This run uses the IHP SG13G2 PDK with a modified .lib file. The gates' delay, capacitance and power values were changed, so the results differ from those of the original IHP SG13G2. The other PDK files (.lef, .gds, wire RC) are unchanged.

===== config.mk =====
export PLATFORM = ihp-sg13g2
export DESIGN_NAME = rpn_controller
export DESIGN_NICKNAME = d
export VERILOG_FILES = /design/src/rtl/rpn_controller.sv
export SDC_FILE = /design/constraint.sdc
export NUM_CORES = 2
export LEC_CHECK = 0
export ABC_AREA = 0
export BUFFER_PORTS_ARGS = -buffer_cell sg13g2_buf_2
export CAP_MARGIN = 20
export CORE_ASPECT_RATIO = 0.6
export CORE_MARGIN = 24
export CORE_UTILIZATION = 55
export DETAILED_ROUTE_END_ITERATION = 8
export HOLD_SLACK_MARGIN = 0.1
export LIB_FILES = /design/modified/sg13g2_stdcell_typ_1p20V_25C.lib
export PLACE_DENSITY = 0.71
export SYNTH_ARGS = -nofsm -noshare
export SYNTH_HDL_FRONTEND = slang
export SYNTH_SLANG_ARGS = --single-unit

===== constraint.sdc =====
create_clock -name clock -period 19.2 [get_ports clock]
set_clock_uncertainty 0.15 [all_clocks]
set_input_delay 3.84 -clock clock [delete_from_list [all_inputs] [get_ports clock]]
set_output_delay 3.84 -clock clock [all_outputs]
set_load 0.02 [all_outputs]

===== src/rtl/rpn_controller.sv =====
// Command sequencer for the RPN calculator operand stack: decodes one command at a time and drives the stack strobes.
// Optional feature: define RPN_MOD_EN to enable opcode 11 (MOD) on the shared divider.
module rpn_controller #(
   parameter int WIDTH = 32,
   parameter int RADIX = 10
) (
   input  logic             clock,
   input  logic             reset,
   input  logic             cmd_valid,
   output logic             cmd_ready,
   input  logic [3:0]       cmd_op,
   input  logic [3:0]       cmd_digit,
   input  logic [WIDTH-1:0] stack_top,
   input  logic [WIDTH-1:0] stack_next,
   input  logic [5:0]       stack_count,
   input  logic             stack_error,
   output logic             stack_push,
   output logic             stack_pop,
   output logic             stack_write,
   output logic [WIDTH-1:0] stack_value,
   output logic             stack_reset,
   output logic             op_done,
   output logic [1:0]       err_code,
   output logic [1:0]       debug_state
);

   localparam int CW = $clog2(WIDTH);
   localparam logic [WIDTH-1:0] RADIX_W = WIDTH'(RADIX);

   localparam logic [3:0] OP_DIGIT   = 4'd1;
   localparam logic [3:0] OP_ENTER   = 4'd2;
   localparam logic [3:0] OP_DROP    = 4'd3;
   localparam logic [3:0] OP_ADD     = 4'd4;
   localparam logic [3:0] OP_SUB     = 4'd5;
   localparam logic [3:0] OP_MUL     = 4'd6;
   localparam logic [3:0] OP_DIV     = 4'd7;
   localparam logic [3:0] OP_NEG     = 4'd8;
   localparam logic [3:0] OP_CLEAR   = 4'd9;
   localparam logic [3:0] OP_CLR_ALL = 4'd10;
`ifdef RPN_MOD_EN
   localparam logic [3:0] OP_MOD     = 4'd11;
`endif

   typedef enum logic [1:0] {
      S_IDLE    = 2'd0,
      S_EXEC    = 2'd1,
      S_DIV_RUN = 2'd2
   } state_t;

   state_t state, state_nxt;

   // Handshake: a command transfers on a rising edge where cmd_valid && cmd_ready;
   // cmd_ready is high only in IDLE with reset released, and cmd_valid is ignored otherwise.
   logic accept;
   assign cmd_ready   = (state == S_IDLE) && reset;
   assign accept      = cmd_valid && cmd_ready;
   assign debug_state = state;

   logic [WIDTH-1:0] div_q, div_d, div_r;
   logic [CW-1:0]    div_cnt;
   logic             div_neg_q;
`ifdef RPN_MOD_EN
   logic             div_is_mod, div_neg_r;
   logic             is_mod_nxt, neg_r_nxt;
`endif

   logic             push_nxt, pop_nxt, write_nxt, sreset_nxt, done_nxt;
   logic [WIDTH-1:0] value_nxt;
   logic [1:0]       err_nxt;
   logic [WIDTH-1:0] q_nxt, d_nxt, r_nxt;
   logic [CW-1:0]    cnt_nxt;
   logic             neg_q_nxt;

   function automatic logic [WIDTH-1:0] magnitude(input logic [WIDTH-1:0] a);
      return a[WIDTH-1] ? -a : a;
   endfunction

   // One restoring step: shift the next dividend bit into the partial remainder.
   logic [WIDTH:0]   div_shift;
   logic             div_fit;
   logic [WIDTH-1:0] step_q, step_r, quot_signed, rem_signed;
   always_comb begin
      div_shift   = {div_r, div_q[WIDTH-1]};
      div_fit     = (div_shift >= {1'b0, div_d});
      step_r      = div_fit ? WIDTH'(div_shift - {1'b0, div_d}) : div_shift[WIDTH-1:0];
      step_q      = {div_q[WIDTH-2:0], div_fit};
      quot_signed = div_neg_q ? -step_q : step_q;
`ifdef RPN_MOD_EN
      rem_signed  = div_neg_r ? -step_r : step_r;
`else
      rem_signed  = '0;
`endif
   end

   logic       is_div_op, is_binary, digit_ok;
   logic [1:0] accept_err;
   always_comb begin
      is_div_op = (cmd_op == OP_DIV);
`ifdef RPN_MOD_EN
      if (cmd_op == OP_MOD) is_div_op = 1'b1;
`endif
      is_binary = is_div_op || (cmd_op == OP_ADD) || (cmd_op == OP_SUB) || (cmd_op == OP_MUL);
      digit_ok  = (int'(cmd_digit) < RADIX);
      accept_err = 2'd0;
      if (is_binary && stack_count == 6'd1)
         accept_err = 2'd1;
      else if (cmd_op == OP_ENTER && (stack_count == 6'd0 || stack_error))
         accept_err = 2'd2;
      else if (is_div_op && stack_top == '0)
         accept_err = 2'd3;
   end

   always_ff @(posedge clock or negedge reset) begin
      if (!reset) state <= S_IDLE;
      else        state <= state_nxt;
   end

   always_comb begin
      state_nxt  = state;
      push_nxt   = 1'b0;
      pop_nxt    = 1'b0;
      write_nxt  = 1'b0;
      sreset_nxt = 1'b0;
      done_nxt   = 1'b0;
      value_nxt  = '0;
      err_nxt    = err_code;
      q_nxt      = div_q;
      d_nxt      = div_d;
      r_nxt      = div_r;
      cnt_nxt    = div_cnt;
      neg_q_nxt  = div_neg_q;
`ifdef RPN_MOD_EN
      is_mod_nxt = div_is_mod;
      neg_r_nxt  = div_neg_r;
`endif
      case (state)
         S_IDLE: begin
            if (accept) begin
               err_nxt = accept_err;
               if (is_div_op && accept_err == 2'd0) begin
                  state_nxt = S_DIV_RUN;
                  q_nxt     = magnitude(stack_next);
                  d_nxt     = magnitude(stack_top);
                  r_nxt     = '0;
                  cnt_nxt   = '0;
                  neg_q_nxt = stack_next[WIDTH-1] ^ stack_top[WIDTH-1];
`ifdef RPN_MOD_EN
                  is_mod_nxt = (cmd_op == OP_MOD);
                  neg_r_nxt  = stack_next[WIDTH-1];
`endif
               end else begin
                  state_nxt = S_EXEC;
                  done_nxt  = 1'b1;
                  if (accept_err == 2'd0) begin
                     case (cmd_op)
                        OP_DIGIT: if (digit_ok) begin
                           write_nxt = 1'b1;
                           value_nxt = stack_top * RADIX_W + WIDTH'(cmd_digit);
                        end
                        OP_ENTER: push_nxt = 1'b1;
                        OP_DROP: begin
                           // A single remaining element is zeroed rather than removed.
                           if (stack_count == 6'd1) write_nxt = 1'b1;
                           else                     pop_nxt   = 1'b1;
                        end
                        OP_ADD: begin
                           pop_nxt = 1'b1; write_nxt = 1'b1; value_nxt = stack_next + stack_top;
                        end
                        OP_SUB: begin
                           pop_nxt = 1'b1; write_nxt = 1'b1; value_nxt = stack_next - stack_top;
                        end
                        OP_MUL: begin
                           pop_nxt = 1'b1; write_nxt = 1'b1; value_nxt = stack_next * stack_top;
                        end
                        OP_NEG: begin
                           write_nxt = 1'b1; value_nxt = -stack_top;
                        end
                        OP_CLEAR:   write_nxt  = 1'b1;
                        OP_CLR_ALL: sreset_nxt = 1'b1;
                        default: ;
                     endcase
                  end
               end
            end
         end
         S_DIV_RUN: begin
            q_nxt   = step_q;
            r_nxt   = step_r;
            cnt_nxt = div_cnt + 1'b1;
            if (div_cnt == CW'(WIDTH - 1)) begin
               state_nxt = S_EXEC;
               done_nxt  = 1'b1;
               pop_nxt   = 1'b1;
               write_nxt = 1'b1;
               value_nxt = quot_signed;
`ifdef RPN_MOD_EN
               if (div_is_mod) value_nxt = rem_signed;
`endif
            end
         end
         S_EXEC:  state_nxt = S_IDLE;
         default: state_nxt = S_IDLE;
      endcase
   end

   always_ff @(posedge clock or negedge reset) begin
      if (!reset) begin
         stack_push  <= 1'b0;
         stack_pop   <= 1'b0;
         stack_write <= 1'b0;
         stack_reset <= 1'b0;
         stack_value <= '0;
         op_done     <= 1'b0;
         err_code    <= 2'd0;
         div_q       <= '0;
         div_d       <= '0;
         div_r       <= '0;
         div_cnt     <= '0;
         div_neg_q   <= 1'b0;
`ifdef RPN_MOD_EN
         div_is_mod  <= 1'b0;
         div_neg_r   <= 1'b0;
`endif
      end else begin
         stack_push  <= push_nxt;
         stack_pop   <= pop_nxt;
         stack_write <= write_nxt;
         stack_reset <= sreset_nxt;
         stack_value <= value_nxt;
         op_done     <= done_nxt;
         err_code    <= err_nxt;
         div_q       <= q_nxt;
         div_d       <= d_nxt;
         div_r       <= r_nxt;
         div_cnt     <= cnt_nxt;
         div_neg_q   <= neg_q_nxt;
`ifdef RPN_MOD_EN
         div_is_mod  <= is_mod_nxt;
         div_neg_r   <= neg_r_nxt;
`endif
      end
   end

endmodule


===== ihp-sg13g2_excerpts/config.mk =====
# From ihp-sg13g2/config.mk (excerpt)
# The design's config.mk overrides what is set with ?=.
export DONT_USE_CELLS += \
sg13g2_lgcp_1 \
sg13g2_sighold \
sg13g2_slgcp_1 \
sg13g2_dfrbp_2
export IO_PLACER_V ?= Metal2
export IO_PLACER_H ?= Metal3
export CORE_MARGIN ?= 17.5
export PLACE_DENSITY ?= 0.65
export MIN_ROUTING_LAYER    ?= Metal2
export MAX_ROUTING_LAYER    ?= Metal5

===== ihp-sg13g2_excerpts/tech.lef =====
# From ihp-sg13g2/lef/sg13g2_tech.lef (excerpt)
LAYER Metal2
  TYPE ROUTING ;
  DIRECTION VERTICAL ;
  PITCH 0.48 ;
  WIDTH 0.20 ;
END Metal2
LAYER Metal3
  TYPE ROUTING ;
  DIRECTION HORIZONTAL ;
  PITCH 0.42 ;
  WIDTH 0.20 ;
END Metal3
LAYER Metal4
  TYPE ROUTING ;
  DIRECTION VERTICAL ;
  PITCH 0.48 ;
  WIDTH 0.20 ;
END Metal4
LAYER Metal5
  TYPE ROUTING ;
  DIRECTION HORIZONTAL ;
  PITCH 0.42 ;
  WIDTH 0.20 ;
END Metal5
# From ihp-sg13g2/lef/sg13g2_stdcell.lef (excerpt)
SITE CoreSite
  CLASS CORE ;
  SIZE 0.48 BY 3.78 ;
END CoreSite

===== ihp-sg13g2_excerpts/setRC.tcl =====
# From ihp-sg13g2/setRC.tcl (excerpt)
# kohm/um and pF/um, for estimates until the routed wires are extracted.
set_layer_rc -layer Metal2 -resistance 2.53519E-03 -capacitance 1.69121E-04
set_layer_rc -layer Metal3 -resistance 1.54329E-03 -capacitance 1.82832E-04
set_layer_rc -layer Metal4 -resistance 6.31424E-04 -capacitance 1.66454E-04
set_layer_rc -layer Metal5 -resistance 6.84051E-04 -capacitance 8.57431E-05
set_wire_rc -signal -resistance 2.07259E-03 -capacitance 1.73072E-04
set_wire_rc -clock -resistance 2.48603E-03 -capacitance 1.44812E-04

===== ihp-sg13g2_excerpts/modified/cells.lib =====
/* modified .lib (not the original values) */
/* An excerpt, not the whole library; the values are the modified ones that the flow read. Cells:
   for some kinds of gate, the type with the most instances after synthesis. It also covers part of
   the worst setup path after layout. Delay tables are given for some arcs of that path, cut to the
   rows and columns near its slews and loads. Where several tables fit an arc's edges, the slowest
   sets its delay; tables that set no delay on this path are left out. The other tables are samples,
   cut to their first index points. Everything else is left out. */
/* /design/modified/sg13g2_stdcell_typ_1p20V_25C.lib (modified) */
library (sg13g2_stdcell_typ_1p20V_25C) {
  delay_model : table_lookup;
  capacitive_load_unit (1,pf);
  leakage_power_unit : "1pW";
  time_unit : "1ns";
  voltage_unit : "1V";
  nom_voltage : 1.2;
  power_lut_template (POWER_7x7ds1) {
    variable_1 : input_transition_time;
    variable_2 : total_output_net_capacitance;
  }
  lu_table_template (TIMING_DELAY_7x7ds1) {
    variable_1 : input_net_transition;
    variable_2 : total_output_net_capacitance;
  }
  power_lut_template (passive_POWER_7x1ds1) {
    variable_1 : input_transition_time;
  }
  cell (sg13g2_a21o_1) {
    area : 12.7008;
    pin (X) {
      direction : "output";
      function : "((A1*A2)+B1)";
      timing () {
        related_pin : "B1";
        timing_sense : positive_unate;
        timing_type : combinational;
        when : "(A1 * !A2)";
        cell_rise (TIMING_DELAY_7x7ds1) {
          index_1 ("0.0966, 0.174");
          index_2 ("0.001, 0.0234");
          values ( \
            "0.130423, 0.232195", \
            "0.1623, 0.267573" \
          );
        }
      }
    }
    pin (A1) {
      direction : "input";
      capacitance : 0.0025817;
    }
    pin (A2) {
      direction : "input";
      capacitance : 0.00266697;
    }
    pin (B1) {
      direction : "input";
      capacitance : 0.00250005;
    }
  }
  cell (sg13g2_a21oi_1) {
    area : 9.072;
    cell_leakage_power : 145.386;
    pin (Y) {
      direction : "output";
      function : "!((A1*A2)+B1)";
    }
    pin (A1) {
      direction : "input";
      capacitance : 0.00286322;
    }
    pin (A2) {
      direction : "input";
      capacitance : 0.00289702;
    }
    pin (B1) {
      direction : "input";
      capacitance : 0.00273438;
    }
  }
  cell (sg13g2_and2_1) {
    area : 9.072;
    cell_leakage_power : 166.508;
    pin (X) {
      direction : "output";
      function : "(A*B)";
      timing () {
        related_pin : "B";
        timing_sense : positive_unate;
        timing_type : combinational;
        cell_fall (TIMING_DELAY_7x7ds1) {
          index_1 ("0.174, 0.3294, 0.6408");
          index_2 ("0.0234, 0.039");
          values ( \
            "0.296771, 0.355044", \
            "0.357537, 0.415803", \
            "0.444061, 0.502435" \
          );
        }
      }
    }
    pin (A) {
      direction : "input";
      capacitance : 0.00320363;
    }
    pin (B) {
      direction : "input";
      capacitance : 0.00319551;
    }
  }
  cell (sg13g2_buf_1) {
    area : 7.2576;
    cell_leakage_power : 179.817;
    pin (X) {
      direction : "output";
      function : "A";
    }
    pin (A) {
      direction : "input";
      capacitance : 0.00221812;
    }
  }
  cell (sg13g2_buf_2) {
    area : 9.072;
    pin (X) {
      direction : "output";
      function : "A";
      timing () {
        related_pin : "A";
        timing_sense : positive_unate;
        timing_type : combinational;
        cell_rise (TIMING_DELAY_7x7ds1) {
          index_1 ("0.0186, 0.0966, 0.174");
          index_2 ("0.001, 0.0468");
          values ( \
            "0.056629, 0.127464", \
            "0.0944435, 0.16637", \
            "0.11891, 0.192333" \
          );
        }
      }
    }
    pin (A) {
      direction : "input";
      capacitance : 0.00256687;
    }
  }
  cell (sg13g2_dfrbpq_1) {
    area : 48.9888;
    cell_leakage_power : 811.72;
    pin (Q) {
      direction : "output";
      function : "IQ";
      timing () {
        related_pin : "CLK";
        timing_sense : non_unate;
        timing_type : rising_edge;
        cell_rise (TIMING_DELAY_7x7ds1) {
          index_1 ("0.0186, 0.0966, 0.174");
          index_2 ("0.001, 0.0234");
          values ( \
            "0.165691, 0.234849", \
            "0.205516, 0.275284", \
            "0.232725, 0.302365" \
          );
        }
      }
    }
    pin (CLK) {
      direction : "input";
      capacitance : 0.00315744;
      internal_power () {
        rise_power (passive_POWER_7x1ds1) {
          index_1 ("0.0186, 0.0966, 0.174");
          values ( \
            "0.00607574, 0.00586328, 0.00587779" \
          );
        }
      }
    }
    pin (D) {
      direction : "input";
      capacitance : 0.00161837;
    }
    pin (RESET_B) {
      direction : "input";
      capacitance : 0.00579879;
    }
    ff (IQ,IQN) {
      clear : "RESET_B'";
      clocked_on : "CLK";
      next_state : "D";
    }
  }
  cell (sg13g2_inv_1) {
    area : 5.4432;
    cell_leakage_power : 74.9738;
    pin (Y) {
      direction : "output";
      function : "!(A)";
      timing () {
        related_pin : "A";
        timing_sense : negative_unate;
        timing_type : combinational;
        cell_rise (TIMING_DELAY_7x7ds1) {
          index_1 ("0.0186, 0.0966");
          index_2 ("0.001, 0.0234");
          values ( \
            "0.0353713, 0.146023", \
            "0.0685134, 0.219092" \
          );
        }
      }
    }
    pin (A) {
      direction : "input";
      capacitance : 0.00289612;
    }
  }
  cell (sg13g2_mux2_1) {
    area : 18.144;
    cell_leakage_power : 241.412;
    pin (X) {
      direction : "output";
      function : "(!S*A0)+(S*A1)";
      timing () {
        related_pin : "S";
        timing_sense : positive_unate;
        timing_type : combinational;
        when : "(!A0 * A1)";
        cell_rise (TIMING_DELAY_7x7ds1) {
          index_1 ("0.3294, 0.6408, 1.263");
          index_2 ("0.0234, 0.039, 0.0648");
          values ( \
            "0.367071, 0.433068, 0.541052", \
            "0.448751, 0.514536, 0.62274", \
            "0.560853, 0.62849, 0.736105" \
          );
        }
      }
    }
    pin (A0) {
      direction : "input";
      capacitance : 0.00264152;
    }
    pin (A1) {
      direction : "input";
      capacitance : 0.00274038;
    }
    pin (S) {
      direction : "input";
      capacitance : 0.00479779;
    }
  }
  cell (sg13g2_nand2_1) {
    area : 7.2576;
    cell_leakage_power : 82.8705;
    pin (Y) {
      direction : "output";
      function : "!(A*B)";
      internal_power () {
        related_pin : "B";
        rise_power (POWER_7x7ds1) {
          index_1 ("0.0186, 0.0966");
          index_2 ("0.001, 0.0234");
          values ( \
            "0.0017647, 0.00189817", \
            "0.00162669, 0.00177502" \
          );
        }
      }
    }
    pin (A) {
      direction : "input";
      capacitance : 0.00401144;
    }
    pin (B) {
      direction : "input";
      capacitance : 0.00413959;
    }
  }
  cell (sg13g2_nand3_1) {
    area : 9.072;
    pin (Y) {
      direction : "output";
      function : "!(A*B*C)";
      timing () {
        related_pin : "C";
        timing_sense : negative_unate;
        timing_type : combinational;
        cell_fall (TIMING_DELAY_7x7ds1) {
          index_1 ("0.0966, 0.174");
          index_2 ("0.001, 0.0234, 0.039");
          values ( \
            "0.135115, 0.364734, 0.517021", \
            "0.162819, 0.407798, 0.562092" \
          );
        }
      }
    }
    pin (A) {
      direction : "input";
      capacitance : 0.00400288;
    }
    pin (B) {
      direction : "input";
      capacitance : 0.00418319;
    }
    pin (C) {
      direction : "input";
      capacitance : 0.00414105;
    }
  }
  cell (sg13g2_nor2_1) {
    area : 7.2576;
    cell_leakage_power : 90.3866;
    pin (Y) {
      direction : "output";
      function : "!(A+B)";
    }
    pin (A) {
      direction : "input";
      capacitance : 0.00364882;
    }
    pin (B) {
      direction : "input";
      capacitance : 0.00350287;
    }
  }
  cell (sg13g2_nor3_1) {
    area : 9.072;
    pin (Y) {
      direction : "output";
      function : "!(A+B+C)";
      timing () {
        related_pin : "A";
        timing_sense : negative_unate;
        timing_type : combinational;
        cell_rise (TIMING_DELAY_7x7ds1) {
          index_1 ("0.0966, 0.174");
          index_2 ("0.001, 0.0234");
          values ( \
            "0.104387, 0.309044", \
            "0.120228, 0.331177" \
          );
        }
      }
    }
    pin (A) {
      direction : "input";
      capacitance : 0.00361318;
    }
    pin (B) {
      direction : "input";
      capacitance : 0.00362671;
    }
    pin (C) {
      direction : "input";
      capacitance : 0.00347851;
    }
  }
  cell (sg13g2_o21ai_1) {
    area : 9.072;
    cell_leakage_power : 153.234;
    pin (Y) {
      direction : "output";
      function : "!((A1+A2)*B1)";
      timing () {
        related_pin : "A2";
        timing_sense : negative_unate;
        timing_type : combinational;
        cell_rise (TIMING_DELAY_7x7ds1) {
          index_1 ("0.174, 0.3294, 0.6408");
          index_2 ("0.001, 0.0234");
          values ( \
            "0.19429, 0.513363", \
            "0.247604, 0.629171", \
            "0.326288, 0.814069" \
          );
        }
      }
    }
    pin (A1) {
      direction : "input";
      capacitance : 0.00411329;
    }
    pin (A2) {
      direction : "input";
      capacitance : 0.00407553;
    }
    pin (B1) {
      direction : "input";
      capacitance : 0.00391575;
    }
  }
  cell (sg13g2_or2_1) {
    area : 9.072;
    cell_leakage_power : 151.661;
    pin (X) {
      direction : "output";
      function : "(A+B)";
      timing () {
        related_pin : "A";
        timing_sense : positive_unate;
        timing_type : combinational;
        cell_rise (TIMING_DELAY_7x7ds1) {
          index_1 ("0.0186, 0.0966, 0.174");
          index_2 ("0.001, 0.0234");
          values ( \
            "0.0884957, 0.192075", \
            "0.146843, 0.251244", \
            "0.18447, 0.290236" \
          );
        }
      }
    }
    pin (A) {
      direction : "input";
      capacitance : 0.00313531;
    }
    pin (B) {
      direction : "input";
      capacitance : 0.00291734;
    }
  }
  cell (sg13g2_xnor2_1) {
    area : 14.5152;
    cell_leakage_power : 148.023;
    pin (Y) {
      direction : "output";
      function : "!(A^B)";
      timing () {
        related_pin : "A";
        timing_sense : positive_unate;
        timing_type : combinational;
        when : "B";
        cell_rise (TIMING_DELAY_7x7ds1) {
          index_1 ("0.3294, 0.6408");
          index_2 ("0.001, 0.0234");
          values ( \
            "0.246068, 0.360283", \
            "0.312947, 0.438322" \
          );
        }
      }
      internal_power () {
        related_pin : "B";
        rise_power (POWER_7x7ds1) {
          index_1 ("0.0186, 0.0966");
          index_2 ("0.001, 0.0234, 0.039");
          values ( \
            "0.00779557, 0.00776317, 0.00758631", \
            "0.00746512, 0.00761962, 0.00758207" \
          );
        }
      }
    }
    pin (A) {
      direction : "input";
      capacitance : 0.00742076;
    }
    pin (B) {
      direction : "input";
      capacitance : 0.00671657;
    }
  }
}

(results with the modified .lib)
Cells and area after synthesis, for the excerpt's cell types
- cells by type (cell type ; number ; area (sq um)):
    nand2_1 ; 1092 ; 7925.3
    xnor2_1 ; 962 ; 13963.6
    o21ai_1 ; 668 ; 6060.1
    buf_1 ; 517 ; 3752.2
    nor2_1 ; 457 ; 3316.7
    a21oi_1 ; 334 ; 3030.0
    and2_1 ; 165 ; 1496.9
    nand3_1 ; 160 ; 1451.5
    or2_1 ; 152 ; 1378.9
    inv_1 ; 151 ; 821.9
    dfrbpq_1 ; 143 ; 7005.4
    a21o_1 ; 111 ; 1409.8
    nor3_1 ; 108 ; 979.8
    buf_2 ; 49 ; 444.5
    mux2_1 ; 40 ; 725.8
    types not in the excerpt (16) ; 1142 ; 14056.3
    total ; 6251 ; 67818.8

Slew, load and delay along the final worst setup path
With extracted wires. A load is pins plus wire; the timer also models wire resistance, so a delay can differ from the table's value at that load.
- path type: in2reg
- arrival at the input port: 3.8400 ns
- arc by arc (cell type ; pins ; edges ; wire delay to the input (ns) ; input slew (ns) ; fanout ; load (pF) ; cell delay (ns)):
    buf_2 ; A -> X ; rise -> rise ; 0.0002 ; 0.0005 ; 5 ; 0.0294 ; 0.0913
    buf_1 ; A -> X ; rise -> rise ; 0.0008 ; 0.0694 ; 6 ; 0.0534 ; 0.2221
    buf_1 ; A -> X ; rise -> rise ; 0.0022 ; 0.2243 ; 8 ; 0.0574 ; 0.2780
    nand2_1 ; B -> Y ; rise -> fall ; 0.0014 ; 0.2408 ; 4 ; 0.0216 ; 0.3377
    o21ai_1 ; A1 -> Y ; fall -> rise ; 0.0001 ; 0.2796 ; 3 ; 0.0192 ; 0.5068
    xnor2_1 ; A -> Y ; rise -> rise ; 0.0002 ; 0.4261 ; 1 ; 0.0076 ; 0.3012
    xnor2_1 ; B -> Y ; rise -> rise ; 0.0001 ; 0.2101 ; 3 ; 0.0178 ; 0.3525
    xnor2_1 ; B -> Y ; rise -> rise ; 0.0002 ; 0.3082 ; 3 ; 0.0186 ; 0.4137
    mux2_1 ; S -> X ; rise -> rise ; 0.0002 ; 0.3515 ; 5 ; 0.0360 ; 0.4257
    buf_1 ; A -> X ; rise -> rise ; 0.0006 ; 0.2325 ; 8 ; 0.0389 ; 0.2281
    a21o_1 ; B1 -> X ; rise -> rise ; 0.0003 ; 0.1661 ; 3 ; 0.0151 ; 0.2252
    nand3_1 ; C -> Y ; rise -> fall ; 0.0001 ; 0.1114 ; 2 ; 0.0081 ; 0.2140
    [7 not listed] ; -- ; -- ; -- ; -- ; -- ; -- ; --
    a221oi_1 ; B1 -> Y ; rise -> fall ; 0.0004 ; 0.2521 ; 4 ; 0.0204 ; 0.3474
    nand3b_1 ; A_N -> Y ; fall -> fall ; 0.0003 ; 0.2797 ; 3 ; 0.0118 ; 0.3462
    and2_1 ; B -> X ; fall -> fall ; 0.0001 ; 0.2104 ; 4 ; 0.0262 ; 0.3213
    o21ai_1 ; A1 -> Y ; fall -> rise ; 0.0002 ; 0.1476 ; 1 ; 0.0053 ; 0.2500
    nand3_1 ; B -> Y ; rise -> fall ; 0.0000 ; 0.2026 ; 1 ; 0.0041 ; 0.2006
    a221oi_1 ; A2 -> Y ; fall -> rise ; 0.0000 ; 0.1633 ; 6 ; 0.0387 ; 0.7563
    and3_1 ; C -> X ; rise -> rise ; 0.0007 ; 0.7952 ; 1 ; 0.0041 ; 0.4247
    a221oi_1 ; C1 -> Y ; rise -> fall ; 0.0000 ; 0.1069 ; 1 ; 0.0060 ; 0.1033
    nor3_1 ; A -> Y ; fall -> rise ; 0.0001 ; 0.1600 ; 1 ; 0.0090 ; 0.1921
    xor2_1 ; B -> X ; rise -> rise ; 0.0001 ; 0.1542 ; 1 ; 0.0222 ; 0.3883
    a221oi_1 ; B1 -> Y ; rise -> fall ; 0.0007 ; 0.4736 ; 1 ; 0.0069 ; 0.2846
    o21ai_1 ; A2 -> Y ; fall -> rise ; 0.0001 ; 0.2644 ; 1 ; 0.0018 ; 0.2385
- arrival time: 14.8106 ns
- required time: 19.1714 ns
- slack: 4.3609 ns

(results with the modified .lib)
==> summary.md <==
| Metric | Value |
|---|---|
| Max-fanout violation count | 1 |
| Worst EP arrival | roughly 15 ns |
| Max Cap Viol | 0 |
| Crit start category | input pin |
| Via Count | 41900 |
| Failing checks | max-fanout violations |
| Synth-to-layout area growth | 2.64% |
| GP Congestion | between 0.5 and 0.6 |
| Die height | 320 um |
| Commonest cells post-synth | 1092 x nand2_1, 962 x xnor2_1, 668 x o21ai_1 |
| 1st-pass router iterations | 5 |
| Sequential share of the synthesized area | about a tenth |
| Iter 0 DRT Violations | ~3000 |
| Synth Cell Area | around 0.068 mm^2 |
| Crit path from | stack_next[0] |
| # setup viols final | 0 |
| Critical path capture point | stack_value[27] |
| Top cell by count, worst path | a221oi_1 |
| Ant diodes | 0 |
| Reg2Reg Setup Slack | 9.08 ns |
| CTS Hold Bufs | 0 |
| Tapcells | 0 |
| Crit Reg-Reg Endpoint | stack_value[26] |
| Post-synth top flop | dfrbpq_1 |
| First-pass GRT wire length | ~270000 um |
| WP data required | approximately 19 ns |
| Input/output buffers | about 120 |
| Crit path largest cell delay | approximately 1 ns |
| Final period utilization | between 70% and 80% |
| Initial core utilization | 55.8% |
| Syn Inst Count | about 6300 |
| Average vias per placed instance | 6.68 |
| Vias in the first global route | around 40000 |
| Final wirelength | 182000 um |
| TritonCTS clock tree | built |
| Status | finished with violations |
| Clk slew on worst S/H paths | around 0.02 ns |
| Top cells by area, synth | xnor2_1 21%, nand2_1 12%, dfrbpq_1 10% |
| Die Wd | approximately 500 um |
| Die Area | between 0.15 and 0.2 mm^2 |
| Stages on the worst setup path | 31 |
| Post-Syn Nets | about 6300 |
| Yosys reg bits | 143 |
| Number of clock sinks | ~140 |
| WP buf/inv | 4 |
| RSZ-0062 raised after global routing | no |
| Share of cells above drive strength 1 | 3.07% |
| Tmin final | 14.84 ns |
| Final Hold Viols | 0 |
| DRC | 0 |
| Critical path class | in -> reg |
| Relative slew slack | 47.9% |
| CP max FO | 8 |
| Yosys cell types | 31 |
| Worst-Skew Late Latency | roughly 0.3 ns |
| Worst path slowest cell | a221oi_1 |
| Syn avg cell area | roughly 11 um^2 |
| Core ar. | 0.122 mm^2 |
| TNS Setup | 0 ns |
| # nets final | around 6300 |
| Initial antenna violation count | 0 |
| Critical R2R Launch | div_q[31] |
| Post-CTS Resized | 0 |
| ANT nets after route | 0 |
| Achievable frequency | about 0.067 GHz |
| Synth top area share | 20.6% |
| Largest delay share family, worst path | compound AO/OA/AOI/OAI gates |
| Root Driver | buf_16 |
| Slew Viols, Final | 0 |
| Setup Buffers After CTS | 0 |
| CTS Buffer Depth | 3 |
| Crit end category | flip-flop |
| GRT Overall Usage | approximately 14% |
| Pin count of the biggest net entering global routing | 17 |
| CTS buffer count | 49 |
| Synth warnings | 1 |
| Yosys top cell by area | xnor2_1 |
| CTS H-tree lvls | 5 |
| Hold crit path type | reg -> reg |
| Worst reg-to-reg path cell count | 26 |
| Cell Rows | between 70 and 80 |
| DP HPWL | 152000 um |
| Post-DR wirelength/cell | 29.0 um |
| Count leader, synth | nand2_1 |
| GRT overflow | 0 |
| I/O pin count | between 100 and 150 |
| Worst-margin pin slew | around 1.3 ns |
routing by layer:
| metal | wire, um | global-route usage, % | share of wire, % | vias to the layer above |
|---|---|---|---|---|
| Metal4 | 10600 | 0.394 | 5.8 | 71 |
| Metal5 | 1070 | 0.154 | 0.59 | - |
| Metal1 | - | - | - | 20700 |
| Metal3 | 92200 | 26.6 | 51 | 1694 |
| Metal2 | 78100 | 29.9 | 43 | 19400 |
flip-flops by register name, summed over array words and instances, names as in the netlist:
register     cells
op_done          1
div_cnt          5
stack_pop        1
err_code         2
div_d           32
stack_write      1
div_r           32
stack_push       1
debug_state      2
div_q           32
stack_reset      1
stack_value     32
div_neg_q        1
cell families (layout without fill, tap and decap cells):
kind of cell	after synthesis	after routing	synth area share, %
xor gates and xnor gates	1287	1287	27.5
and+or+nand+nor	2619	2619	31.9
buffers and inverters	771	800	8.76
muxes	40	40	1.07
DFF	143	143	10.3
AOI/OAI and AO/OA	1391	1391	20.4
cell usage in the layout (no fill, tap or decap), types with 26 or more instances in the layout:
cell,n
nand2_1,1092
xnor2_1,962
o21ai_1,668
buf_1,462
nor2_1,457
a21oi_1,334
xor2_1,325
a22oi_1,188
and2_1,165
nand3_1,160
or2_1,152
inv_1,151
dfrbpq_1,143
nand2b_1,141
buf_2,123
nor2b_1,111
a21o_1,111
nor3_1,108
nand4_1,94
a221oi_1,87
buf_16,49
mux2_1,40
or3_1,29
nor4_1,28
and3_1,26
per-stage QoR:
stage,hold slack (ns),cell area (um^2),instances,setup slack [ns],utilization [%]
floorplan,0.202,67800,6251,7.59,-
global placement,0.205,67200,6216,4.80,55.2
detailed placement,0.203,67200,6216,4.36,55.2
CTS,0.209,69600,6280,4.71,57.2
global route,0.263,69600,6280,3.72,57.2
finish,0.214,69600,6280,4.36,57.2
how the worst min path moves through the flow:
stage,start,end,depth (start not counted)
2_1_floorplan,div_d[6],div_d[6],2
3_3_place_gp,div_cnt[4],div_cnt[4],1
3_5_place_dp,div_cnt[4],div_cnt[4],1
4_1_cts,div_cnt[4],div_cnt[4],1
5_1_grt,div_cnt[4],div_cnt[4],1
6_report,div_cnt[4],div_cnt[4],1
layout make-up:
type,instances,area [um^2]
Multi-Input combinational cell,5337,54900
Fill cell,7178,52000
Sequential cell,143,7010
Timing Repair Buffer,585,4470
Clock buffer,64,2440
Inverter,151,822
Power is left out: the tool's default activity adds up to more than one toggle a clock period on the data nets, which glitch-free logic cannot reach.
